`src/rtl/debug_dump_tx_pkg.sv`:
```
// Shared encodings for the debug dump transmitter: FSM states, frame sections,
// header byte and the frame-length helper used by host-side tooling.
package debug_dump_tx_pkg;

    typedef enum logic [2:0] {
        IDLE,
        SEND_HDR,
        SEND,
        FETCH,
        WAIT,
        DONE
    } state_t;

    typedef enum logic [1:0] {
        SEC_PC,
        SEC_REG,
        SEC_MEM
    } section_t;

    localparam logic [7:0] HEADER_BYTE = 8'hA5;

    // Header byte plus PC, registers and memory words at 4 bytes each.
    function automatic int frame_len(input int num_regs, input int mem_words);
        return 1 + 4 * (1 + num_regs + mem_words);
    endfunction

endpackage

```
`src/rtl/debug_dump_tx_word_serializer.sv`:
```
// Holds one 32-bit word and emits it as 4 bytes MSB first, one byte per
// cycle the FIFO has room; word_done marks the strobe of the last byte.
module debug_dump_tx_word_serializer (
    input  logic        clk,
    input  logic        rst,
    input  logic        load,
    input  logic [31:0] load_word,
    input  logic        en,
    input  logic        tx_full,
    output logic [7:0]  tx_byte,
    output logic        wr,
    output logic        word_done
);

    logic [31:0] word_q;
    logic [1:0]  byte_idx;

    always_ff @(posedge clk or posedge rst) begin
        if (rst) begin
            word_q   <= '0;
            byte_idx <= '0;
        end else if (load) begin
            word_q   <= load_word;
            byte_idx <= '0;
        end else if (wr) begin
            // Wraps back to 0 after the fourth byte.
            byte_idx <= byte_idx + 2'd1;
        end
    end

    always_comb begin
        tx_byte = word_q[31:24];
        case (byte_idx)
            2'd0: tx_byte = word_q[31:24];
            2'd1: tx_byte = word_q[23:16];
            2'd2: tx_byte = word_q[15:8];
            2'd3: tx_byte = word_q[7:0];
            default: tx_byte = word_q[31:24];
        endcase
    end

    assign wr        = en && !tx_full;
    assign word_done = wr && (byte_idx == 2'd3);

endmodule

```
`src/rtl/debug_dump_tx.sv`:
```
// Debug dump transmitter: on i_start streams header, PC, register file and
// data memory as bytes into the UART TX FIFO, respecting tx_full.
module debug_dump_tx
    import debug_dump_tx_pkg::*;
#(
    parameter int         SIZE          = 32,
    parameter int         NUM_REGISTERS = 32,
    parameter int         MEM_SIZE      = 64,
    parameter int         ADDR_WIDTH    = $clog2(MEM_SIZE),
    parameter logic [7:0] HEADER        = HEADER_BYTE
) (
    input  logic                  i_clk,
    input  logic                  i_rst,
    input  logic                  i_start,
    input  logic [SIZE-1:0]       i_pc,
    output logic [4:0]            o_reg_addr,
    input  logic [SIZE-1:0]       i_reg_data,
    output logic [ADDR_WIDTH-1:0] o_mem_addr,
    input  logic [SIZE-1:0]       i_mem_data,
    input  logic                  i_tx_full,
    output logic [7:0]            o_tx_data,
    output logic                  o_wr_uart,
    output logic                  o_busy,
    output logic                  o_done
);

    localparam int IDX_MAX = (NUM_REGISTERS > MEM_SIZE) ? NUM_REGISTERS : MEM_SIZE;
    localparam int IDX_W   = $clog2(IDX_MAX) + 1;

    state_t                state_q, state_d;
    section_t              section_q;
    logic [IDX_W-1:0]      idx_q;
    logic [IDX_W-1:0]      idx_nx;
    logic [4:0]            reg_addr_q;
    logic [ADDR_WIDTH-1:0] mem_addr_q;

    logic                  ser_load;
    logic [31:0]           ser_word;
    logic                  ser_en;
    logic [7:0]            ser_byte;
    logic                  ser_wr;
    logic                  word_done;

    logic                  last_reg;
    logic                  last_mem;
    logic                  frame_end;

    assign idx_nx    = idx_q + IDX_W'(1);
    assign last_reg  = (idx_q == IDX_W'(NUM_REGISTERS - 1));
    assign last_mem  = (idx_q == IDX_W'(MEM_SIZE - 1));
    assign frame_end = (section_q == SEC_MEM) && last_mem;

    debug_dump_tx_word_serializer u_ser (
        .clk       (i_clk),
        .rst       (i_rst),
        .load      (ser_load),
        .load_word (ser_word),
        .en        (ser_en),
        .tx_full   (i_tx_full),
        .tx_byte   (ser_byte),
        .wr        (ser_wr),
        .word_done (word_done)
    );

    always_ff @(posedge i_clk or posedge i_rst) begin
        if (i_rst) state_q <= IDLE;
        else       state_q <= state_d;
    end

    always_comb begin
        state_d   = state_q;
        ser_load  = 1'b0;
        ser_word  = i_pc;
        ser_en    = 1'b0;
        o_wr_uart = 1'b0;
        o_tx_data = 8'h00;
        case (state_q)
            IDLE: begin
                if (i_start) begin
                    ser_load = 1'b1;
                    ser_word = i_pc;
                    state_d  = SEND_HDR;
                end
            end
            SEND_HDR: begin
                o_tx_data = HEADER;
                if (!i_tx_full) begin
                    o_wr_uart = 1'b1;
                    state_d   = SEND;
                end
            end
            SEND: begin
                ser_en    = 1'b1;
                o_tx_data = ser_byte;
                o_wr_uart = ser_wr;
                if (word_done) state_d = frame_end ? DONE : FETCH;
            end
            FETCH: state_d = WAIT;
            WAIT: begin
                // Read data lands one cycle after the address set on FETCH entry.
                ser_load = 1'b1;
                ser_word = (section_q == SEC_REG) ? i_reg_data : i_mem_data;
                state_d  = SEND;
            end
            DONE:    state_d = IDLE;
            default: state_d = IDLE;
        endcase
    end

    assign o_busy     = (state_q != IDLE) && (state_q != DONE);
    assign o_done     = (state_q == DONE);
    assign o_reg_addr = reg_addr_q;
    assign o_mem_addr = mem_addr_q;

    // Section walk; addresses change only when entering FETCH and hold otherwise.
    always_ff @(posedge i_clk or posedge i_rst) begin
        if (i_rst) begin
            section_q  <= SEC_PC;
            idx_q      <= '0;
            reg_addr_q <= '0;
            mem_addr_q <= '0;
        end else if (state_q == IDLE && i_start) begin
            section_q <= SEC_PC;
            idx_q     <= '0;
        end else if (state_q == SEND && word_done && !frame_end) begin
            case (section_q)
                SEC_PC: begin
                    section_q  <= SEC_REG;
                    idx_q      <= '0;
                    reg_addr_q <= '0;
                end
                SEC_REG: begin
                    if (!last_reg) begin
                        idx_q      <= idx_nx;
                        reg_addr_q <= 5'(idx_nx);
                    end else begin
                        section_q  <= SEC_MEM;
                        idx_q      <= '0;
                        mem_addr_q <= '0;
                    end
                end
                SEC_MEM: begin
                    idx_q      <= idx_nx;
                    mem_addr_q <= ADDR_WIDTH'(idx_nx);
                end
                default: section_q <= SEC_PC;
            endcase
        end
    end

endmodule

```
`config.mk`:
```
export PLATFORM = asap7
export DESIGN_NAME = debug_dump_tx
export DESIGN_NICKNAME = d
export VERILOG_FILES = /design/src/rtl/debug_dump_tx_pkg.sv /design/src/rtl/debug_dump_tx_word_serializer.sv /design/src/rtl/debug_dump_tx.sv
export SDC_FILE = /design/constraint.sdc
export NUM_CORES = 1
export LEC_CHECK = 0
export BUFFER_PORTS_ARGS = -buffer_cell BUFx2_ASAP7_75t_R
export CORE_MARGIN = 1.2
export CORE_UTILIZATION = 30
export CORNER = WC
export CTS_CLUSTER_SIZE = 10
export DETAILED_ROUTE_END_ITERATION = 10
export PLACE_DENSITY_LB_ADDON = 0.1
export SETUP_SLACK_MARGIN = 5.0
export SLEW_MARGIN = 20
export SYNTH_ARGS = -nofsm -noshare
export SYNTH_HDL_FRONTEND = slang
export SYNTH_SLANG_ARGS = --single-unit
```
`constraint.sdc`:
```
# times in ps, capacitances in fF
create_clock -name i_clk -period 970 [get_ports i_clk]
set_input_delay 145.5 -clock i_clk [delete_from_list [all_inputs] [get_ports i_clk]]
set_output_delay 145.5 -clock i_clk [all_outputs]
set_load 3 [all_outputs]
```
==> results of run 1 <==
how the worst max path moves through the flow:
| stage | endpoint | cells after the start |
|---|---|---|
| final | o_tx_data[5] | 6 |
| after global routing | o_tx_data[5] | 6 |
| after detailed placement | o_mem_addr[2] | 6 |
| after floorplan | idx_q[5] | 7 |
| after global placement | o_mem_addr[4] | 6 |
| after CTS | o_tx_data[5] | 6 |
worst reg2reg max path, stage by stage (launching register included):
cell and delay, ps:
DFFASRHQNx1 140, INVx2 117, NAND2x1 123, BUFx2 105
AO21x1 56, AND2x2 49, OAI22x1 25
stage by stage:
step,hold slack (ps),power (mW)
final,76.53,0.2984
after global routing,72.72,0.3115
after CTS,75.69,0.3004
after detailed placement,83.02,0.2502
after global placement,82.09,0.2495
after floorplan,79.06,0.2234
metal layers:
layer / global-route usage [%] / routed length (µm) / up-vias
M1: - / - / 1854
M2: 14.98 / 579 / 2534
M3: 12.50 / 657 / 258
M4: 2.224 / 131 / 78
M5: 3.638 / 114 / 0
M6: 0 / 0 / 0
M7: 0 / 0 / -
cell usage after synthesis (5+ instances only):
master,number
AND2x2,41
AND3x1,39
AO21x1,115
BUFx2,27
BUFx3,5
DFFASRHQNx1,57
INVx1,37
NAND2x1,21
NOR2x1,36
OA211x2,12
OA21x2,7
OAI21x1,15
OAI22x1,7
OR2x2,8
OR3x1,14
XNOR2x2,6
power by group through the flow:
stage	Sequential [mW]	Clock [mW]	Combinational, mW
final	0.102	0.0499	0.146
after global routing	0.104	0.0532	0.154
after CTS	0.102	0.0508	0.147
after detailed placement	0.103	0	0.147
after global placement	0.104	0	0.146
after floorplan	0.0970	0	0.126
flip-flops by register name (all words and copies together) (netlist names):
name            flops
u_ser.word_q       32
idx_q               7
o_mem_addr          6
o_reg_addr          5
state_q             3
section_q           2
u_ser.byte_idx      2
cell families after synthesis:
logic type / count (synthesis) / share of synthesized area [%]
XOR/XNOR: 6 / 1.668
AND/OR/NAND/NOR: 171 / 26.51
other: 1 / 0.07582
flip-flops: 57 / 37.45
AO/OA/AOI/OAI: 159 / 26.61
buffers and inverters: 72 / 7.683
cell type report:
cell class                      instances  area share [%]
Timing Repair Buffer                  130           13.48
Tie cell                               57           3.462
Inverter                               37           2.308
Tap cell                              100           4.049
Multi-Input combinational cell        336           43.89
Sequential cell                        57           30.00
Clock buffer                           16           2.814
==> reports/qor.txt, run 1 <==
HPWL after DPL: 1139 µm
Power Internal: 184.4 µW
sequential area share after synthesis: 37.45%
Comb power frac: 49.0%
clock share of power: 16.7%
Placed Cells: 715
Pleak: 736.0 nW
Core ar.: 186.6 µm²
status: finished clean
crit-path cells: BUFx2 > INVx1 > OAI21x1 > AO21x1 > AO21x1 > BUFx2
CP max stage delay: 107 ps
DRT antenna net count: 0
worst skew pair latency: 90 ps
Mapped Avg Cell Area: 0.1238 µm²
DRC: 0
Worst Path Class, Setup: reg2out
number of I/O port buffers: 121
register-to-register path setup slack: 320 ps
Switching Share: 37.95%
Max Fclk: 1496 MHz
Iteration-0 DRC Markers: 154
Synth-to-Final Area Change: 24.84%
RD Place Congestion: 0.5570
critical path launch point type: register
Synth Cell Area: 57.69 µm²
max cap viols: 0
TritonCTS buffer count: 9
CP Data Arrival Time: 523 ps
r2r worst-path depth: 6
CP max-delay cell: BUFx2
RSZ-0062 raised after global routing: no
die area: 264.6 µm²
row cnt: 50
Cell Count, Final, Fillers Out: 733
share of cells above drive strength 1: 35.55%
Die Y: 16.27 µm
Final TNS setup: 0 ps
largest area contributor in the netlist: DFFASRHQNx1
count of unique library cells instantiated by Yosys: 30
warnings from Yosys: 1
Final Core Density: 38.59%
CP startpoint: u_ser.byte_idx[0]
setup bufs post-CTS: 0
critical path data required time: 825 ps
fin crit share: 68.91%
DR pass1 iterations: 4
CTS max path bufs: 2
P_sw: 113.2 µW
Overflow after GRT: 0
Max VDD drop: 1.206 mV
Pwr per Cell Area: 4143 nW/µm²
Multi-input gate area: 31.61 µm²
pre-CTS setup slack: 318.8 ps
Chip Width: 16.27 µm
CTS tree: built
combined buffer and inverter count along the critical path: 3
worst slew pin tran: 240.8 ps
final setup margin: 301.5 ps
Starting Density: 30.91%
synthesized instance count: 466
Setup Viol. Count Final: 0
Crit Path Max Fanout: 29
Reg power frac: 34.2%
Reg clk slew, reported paths: 31 ps
post-cts sizing count: 0
Main synth FF type: DFFASRHQNx1
commonest non-fill, non-tap cell in the layout: BUFx2
Critical R2R Launch: section_q[0]
kind of cell adding the most delay to the critical path: buffers and inverters
Pins Over Slew Limit: 0
final WL: 1483 µm
number of I/O pins: 122
root buf cell: BUFx4
fraction of registers with async set/reset: 100.0%
Layout Skew: 6.025 ps
HP Class: in2async
capturing point of the worst reg2reg path: o_mem_addr[2]
post-DR vias/cell: 6.445
fin area: 72.03 µm²
Final Net Count: 728
via count: 4724
most frequent cells in the layout: 128 x BUFx2, 115 x AO21x1, 57 x DFFASRHQNx1, 57 x TIEHIx1, 41 x AND2x2
htree depth: 3
wire length per cell: 2.023 µm
Register Area: 21.61 µm²
GRT Total Usage: 6.773%
first-pass GRT wire length: 2258 µm
Worst Setup End Kind: output pin
vias in the first global route: 4469
TritonCTS Sinks: 57
Slew headroom: 24.74%
fin crit period: 668.5 ps
number of diodes: 0
Synth area leaders: DFFASRHQNx1 37%, AO21x1 17%, AND2x2 6.2%
flops & latches, synth: 57
pin count of the biggest net entering global routing: 36
Final Hold Vio Count: 0
Fillers: 1039
post-synth top area share: 37.45%
placed inst area: 69.65 µm²
Hold Buf Count CTS: 0
Note: power is estimated with default switching activity, not from simulation.
==> run 2, diff against run 1 <==
- clock period: 970 -> 660 ps (I/O delays scaled with it)
==> run 2 against run 1 <==
Effect of this change:
- sequential share of layout area barely moved
- worst setup slack got worse by 220 ps
- non-clock buffer count increased by 4
- worst hold slack got worse by 22 ps
- clock power rose by 31%
- wire length shrank 0.54%
- global-route usage is essentially flat
- sequential cell count did not move
- final cell count is 0.55% higher
- critical path type unchanged
- critical endpoint is now o_tx_data[2]
==> reports/qor.txt, run 2 (same netlist as run 1, synthesis figures left out) <==
CTS tree: built
Final Net Count: 732 (+0.55%)
Critical R2R Launch: section_q[0]
number of I/O port buffers: 121 (unchanged)
DR pass1 iterations: 3 (-1)
Slew headroom: 40.10% (+15 points)
Reg clk slew, reported paths: 31 ps (about the same)
total power after layout: 432.3 µW (+45%)
Pleak: 736.3 nW (about the same)
number of diodes: 0 (unchanged)
fin crit share: 87.72%
share of cells above drive strength 1: 35.95% (+0.40 points)
vias in the first global route: 4543 (+1.7%)
r2r worst-path depth: 5 (-1)
RD Place Congestion: 0.5604 (+0.61%)
Die Y: 16.27 µm (unchanged)
fin area: 71.98 µm² (about the same)
Setup Viol. Count Final: 0 (unchanged)
Multi-input gate area: 31.61 µm² (unchanged)
root buf cell: BUFx4
row cnt: 50 (unchanged)
placed inst area: 70.19 µm² (+0.77%)
register-to-register path setup slack: 163 ps (-157 ps)
status: finished clean
RSZ-0062 raised after global routing: no
die area: 264.6 µm² (unchanged)
Core ar.: 186.6 µm² (unchanged)
Overflow after GRT: 0 (unchanged)
Hold Buf Count CTS: 0 (unchanged)
first-pass GRT wire length: 2275 µm (+0.75%)
Chip Width: 16.27 µm (unchanged)
Final Hold Vio Count: 0 (unchanged)
via count: 4761 (+0.78%)
final WL: 1475 µm (-0.54%)
Final TNS setup: 0 ps (unchanged)
pin count of the biggest net entering global routing: 39 (+8.3%)
post-DR vias/cell: 6.460 (+0.24%)
DRT antenna net count: 0 (unchanged)
wire length per cell: 2.001 µm (-1.1%)
critical path launch point type: register
CP Data Arrival Time: 480 ps (-43 ps)
Worst Path Class, Setup: reg2out
worst slew pin tran: 191.7 ps (-49.16 ps)
setup bufs post-CTS: 0 (unchanged)
Final Core Density: 38.57% (about the same)
most frequent cells in the layout: 134 x BUFx2, 115 x AO21x1, 57 x DFFASRHQNx1, 57 x TIEHIx1, 41 x AND2x2
Max Fclk: 1727 MHz
post-cts sizing count: 0 (unchanged)
Register Area: 21.61 µm² (unchanged)
number of I/O pins: 122 (unchanged)
Starting Density: 30.91% (unchanged)
Crit Path Max Fanout: 27 (-6.9%)
worst skew pair latency: 90 ps (about the same)
commonest non-fill, non-tap cell in the layout: BUFx2
pre-CTS setup slack: 163.1 ps (-155.6 ps)
max FFs per register: 32 (unchanged)
Layout Skew: 5.590 ps (-0.4354 ps)
HP Class: in2async
max cap viols: 0 (unchanged)
TritonCTS buffer count: 9 (unchanged)
Biggest register: u_ser.word_q
DRC: 0 (unchanged)
Iteration-0 DRC Markers: 80 (-48%)
critical path data required time: 561 ps (-263 ps)
Pwr per Cell Area: 6006 nW/µm² (+45%)
fin crit period: 578.9 ps
final setup margin: 81.06 ps (-220.5 ps)
capturing point of the worst reg2reg path: o_mem_addr[4]
Worst Setup End Kind: output pin
Pins Over Slew Limit: 0 (unchanged)
Fillers: 1002 (-3.6%)
Max VDD drop: 1.618 mV (+34%)
htree depth: 3 (unchanged)
HPWL after DPL: 1152 µm (+1.1%)
GRT Total Usage: 6.764% (-0.0087 points)
CTS max path bufs: 2 (unchanged)
Synth-to-Final Area Change: 24.77% (about the same)
TritonCTS Sinks: 57 (unchanged)
## run 2: routing by layer
metal | global-route usage, % | wire, µm | part of all wire [%]
M2 | 15.53 | 612 | 41
M3 | 12.24 | 642 | 44
M4 | 2.580 | 121 | 8.2
M5 | 2.960 | 98 | 6.6
M6 | 0 | 0 | 0
M7 | 0 | 0 | 0
## run 2: where the power goes
part | leakage, nW | internal (mW) | switching (mW)
clock network | 30.5 | 0.0368 | 0.0287
logic | 573 | 0.109 | 0.109
registers | 133 | 0.120 | 0.0291
## run 2: stage by stage
stage	instances	hold slack (ps)
global route	737	51.58
floorplan	522	79.06
finish	737	54.59
detailed placement	721	82.35
global placement	721	82.08
CTS	737	51.10
## run 2: final cells by class
type / instances / share of cell area (%)
sequential: 57 / 30.02
clock buffer: 15 / 2.390
timing repair buffer: 134 / 13.75
inverter: 37 / 2.309
tie: 57 / 3.464
tap: 100 / 4.051
clock inverter: 1 / 0.1013
multi-input combinational: 336 / 43.91
## run 2: critical path: stages, from the launching register on
cell and delay (ps):
DFFASRHQNx1 114, BUFx3 83, NAND2x1 22, OA211x2 58, AO21x1 34, AO21x1 33, BUFx2 38
## run 2: worst max path at each step
stage                            startpoint                to  slack (ps)  cells past startpoint
after detailed placement       section_q[0]     o_mem_addr[1]         163                      5
after global routing      u_ser.byte_idx[0]      o_tx_data[0]          62                      6
after floorplan                    idx_q[1]          idx_q[5]         176                      7
after global placement           state_q[0]  u_ser.word_q[15]         170                      5
final                     u_ser.byte_idx[0]      o_tx_data[2]          81                      6
after CTS                 u_ser.byte_idx[0]      o_tx_data[2]          79                      6
==> run 3, diff against run 2 <==
- CELL_PAD_IN_SITES_DETAIL_PLACEMENT: unset -> 1
- CELL_PAD_IN_SITES_GLOBAL_PLACEMENT: unset -> 1
==> run 3 against run 2 <==
Effect of this change:
- via count fell by 0.95%
- sequential cell count unchanged
- critical path type unchanged
- final cell count is 0.54% lower
- non-clock buffer count is 2 lower
- sequential share of layout area is 0.22 points higher
- final area fell by 0.73%
==> reports/qor.txt, run 3 (same netlist as run 1, synthesis figures left out) <==
total power after layout: 423.8 µW (-2.0%)
Crit Path Max Fanout: 12 (-56%)
Hold WS: 59.93 ps (+5.342 ps)
CP Data Arrival Time: 486 ps (+6 ps)
Die Y: 16.27 µm (unchanged)
Biggest register: u_ser.word_q
wire length per cell: 2.119 µm (+5.9%)
kind of cell adding the most delay to the critical path: compound AO/OA/AOI/OAI gates
RSZ-0062 raised after global routing: no
P_sw: 165.6 µW (-0.47%)
fin crit share: 88.70% (+0.98 points)
die area: 264.6 µm² (unchanged)
root buf cell: BUFx4
final WL: 1553 µm (+5.3%)
Fillers: 1228 (+23%)
max FFs per register: 32 (unchanged)
Final Hold Vio Count: 0 (unchanged)
Comb power frac: 50.8% (+0.4 points)
Pleak: 724.6 nW (-1.6%)
post-DR vias/cell: 6.434 (-0.40%)
TritonCTS buffer count: 9 (unchanged)
Synth-to-Final Area Change: 23.86%
critical path launch point type: register
Register Area: 21.61 µm² (unchanged)
Final Core Density: 38.29% (-0.28 points)
CP max stage delay: 147 ps (+33 ps)
TritonCTS Sinks: 57 (unchanged)
post-cts sizing count: 0 (unchanged)
register-to-register path setup slack: 147 ps (-16 ps)
CP max-delay cell: DFFASRHQNx1
setup bufs post-CTS: 0 (unchanged)
Max Fclk: 1708 MHz (-1.1%)
crit-path cells: INVx1 > OA211x2 > AO21x1 > AO21x1 > BUFx2
Critical R2R Launch: state_q[2]
Iteration-0 DRC Markers: 85 (+6.3%)
Final Net Count: 730 (-0.27%)
DRC: 0 (unchanged)
HPWL after DPL: 1203 µm (+4.4%)
status: finished clean
Chip Width: 16.27 µm (unchanged)
fin crit period: 585.4 ps (+6.454 ps)
Reg power frac: 35.5% (+1.0 points)
Core ar.: 186.6 µm² (unchanged)
number of I/O pins: 122 (unchanged)
share of cells above drive strength 1: 35.55% (-0.40 points)
Reg clk slew, reported paths: 29 ps (about the same)
r2r worst-path depth: 6 (+1)
GRT Total Usage: 7.201% (+0.44 points)
Worst Setup End Kind: output pin
Setup Viol. Count Final: 0 (unchanged)
clock share of power: 13.8% (-1.4 points)
Power Internal: 257.5 µW (-2.9%)
first-pass GRT wire length: 2432 µm (+6.9%)
row cnt: 50 (unchanged)
Most common cell on crit path: AO21x1
number of I/O port buffers: 121 (unchanged)
Pins Over Slew Limit: 0 (unchanged)
CTS max path bufs: 2 (unchanged)
Max VDD drop: 1.446 mV (-11%)
HP Class: in2async
combined buffer and inverter count along the critical path: 2 (unchanged)
worst skew pair latency: 88 ps (about the same)
vias in the first global route: 4747 (+4.5%)
DR pass1 iterations: 3 (unchanged)
via count: 4716 (-0.95%)
DRT antenna net count: 0 (unchanged)
Hold Buf Count CTS: 0 (unchanged)
number of diodes: 0 (unchanged)
Pwr per Cell Area: 5931 nW/µm² (-1.3%)
commonest non-fill, non-tap cell in the layout: BUFx2
Overflow after GRT: 0 (unchanged)
Worst Path Class, Setup: reg2out
Starting Density: 30.91% (unchanged)
max cap viols: 0 (unchanged)
CTS tree: built
capturing point of the worst reg2reg path: u_ser.word_q[14]
worst slew pin tran: 200.5 ps (+8.842 ps)
most frequent cells in the layout: 133 x BUFx2, 115 x AO21x1, 57 x DFFASRHQNx1, 57 x TIEHIx1, 41 x AND2x2
Switching Share: 39.07% (+0.59 points)
RD Place Congestion: 0.5551 (-0.95%)
Multi-input gate area: 31.61 µm² (unchanged)
Layout Skew: 5.137 ps (-0.4528 ps)
Final TNS setup: 0 ps (unchanged)
Slew headroom: 37.34% (-2.8 points)
critical path data required time: 561 ps (about the same)
pin count of the biggest net entering global routing: 43 (+10%)
htree depth: 3 (unchanged)
## run 3: worst max-delay path by stage
stage / slack (ps) / cells after the start / startpoint / end
finish: 75 / 5 / u_ser.byte_idx[1] / o_tx_data[5]
global route: 47 / 5 / u_ser.byte_idx[1] / o_tx_data[2]
CTS: 69 / 5 / u_ser.byte_idx[1] / o_tx_data[2]
detailed placement: 156 / 5 / idx_q[0] / o_mem_addr[3]
global placement: 156 / 5 / idx_q[0] / o_mem_addr[3]
floorplan: 176 / 7 / idx_q[1] / idx_q[5]
## run 3: stage by stage
step	setup WS (ps)	cell area, µm²	cells
floorplan	176.0	60.14	522
global placement	156.0	69.97	719
detailed placement	155.9	69.97	719
CTS	68.51	71.46	733
global route	46.91	71.46	733
finish	74.61	71.46	733
## run 3: power by group through the flow
stage               clock network, mW  registers [mW]  logic (mW)
finish                         0.0583           0.150       0.215
global route                   0.0627           0.153       0.229
CTS                            0.0597           0.151       0.218
detailed placement                  0           0.152       0.217
global placement                    0           0.152       0.215
floorplan                           0           0.143       0.186
## run 3: layer usage
metal / vias to the layer above / track usage (%) / routed length (µm)
M7: - / 0 / 0
M2: 2560 / 16.18 / 647
M6: 0 / 0 / 0
M3: 224 / 13.46 / 691
M4: 76 / 2.432 / 116
M1: 1856 / - / -
M5: 0 / 3.283 / 97
## run 3: area by class of cell
class | instances | share of cell area [%]
clock buffer | 14 | 2.081
inverter | 37 | 2.326
multi-input combinational | 336 | 44.24
sequential | 57 | 30.24
tap | 100 | 4.081
tie | 57 | 3.489
timing repair buffer | 132 | 13.55
## run 3: worst reg2reg max path, delay by kind of cell, from the launching register on
kind	cells	stage delay, ps
AOI/OAI and AO/OA	1	38
buffers and inverters	2	158
DFF	1	134
and+or+nand+nor	3	176
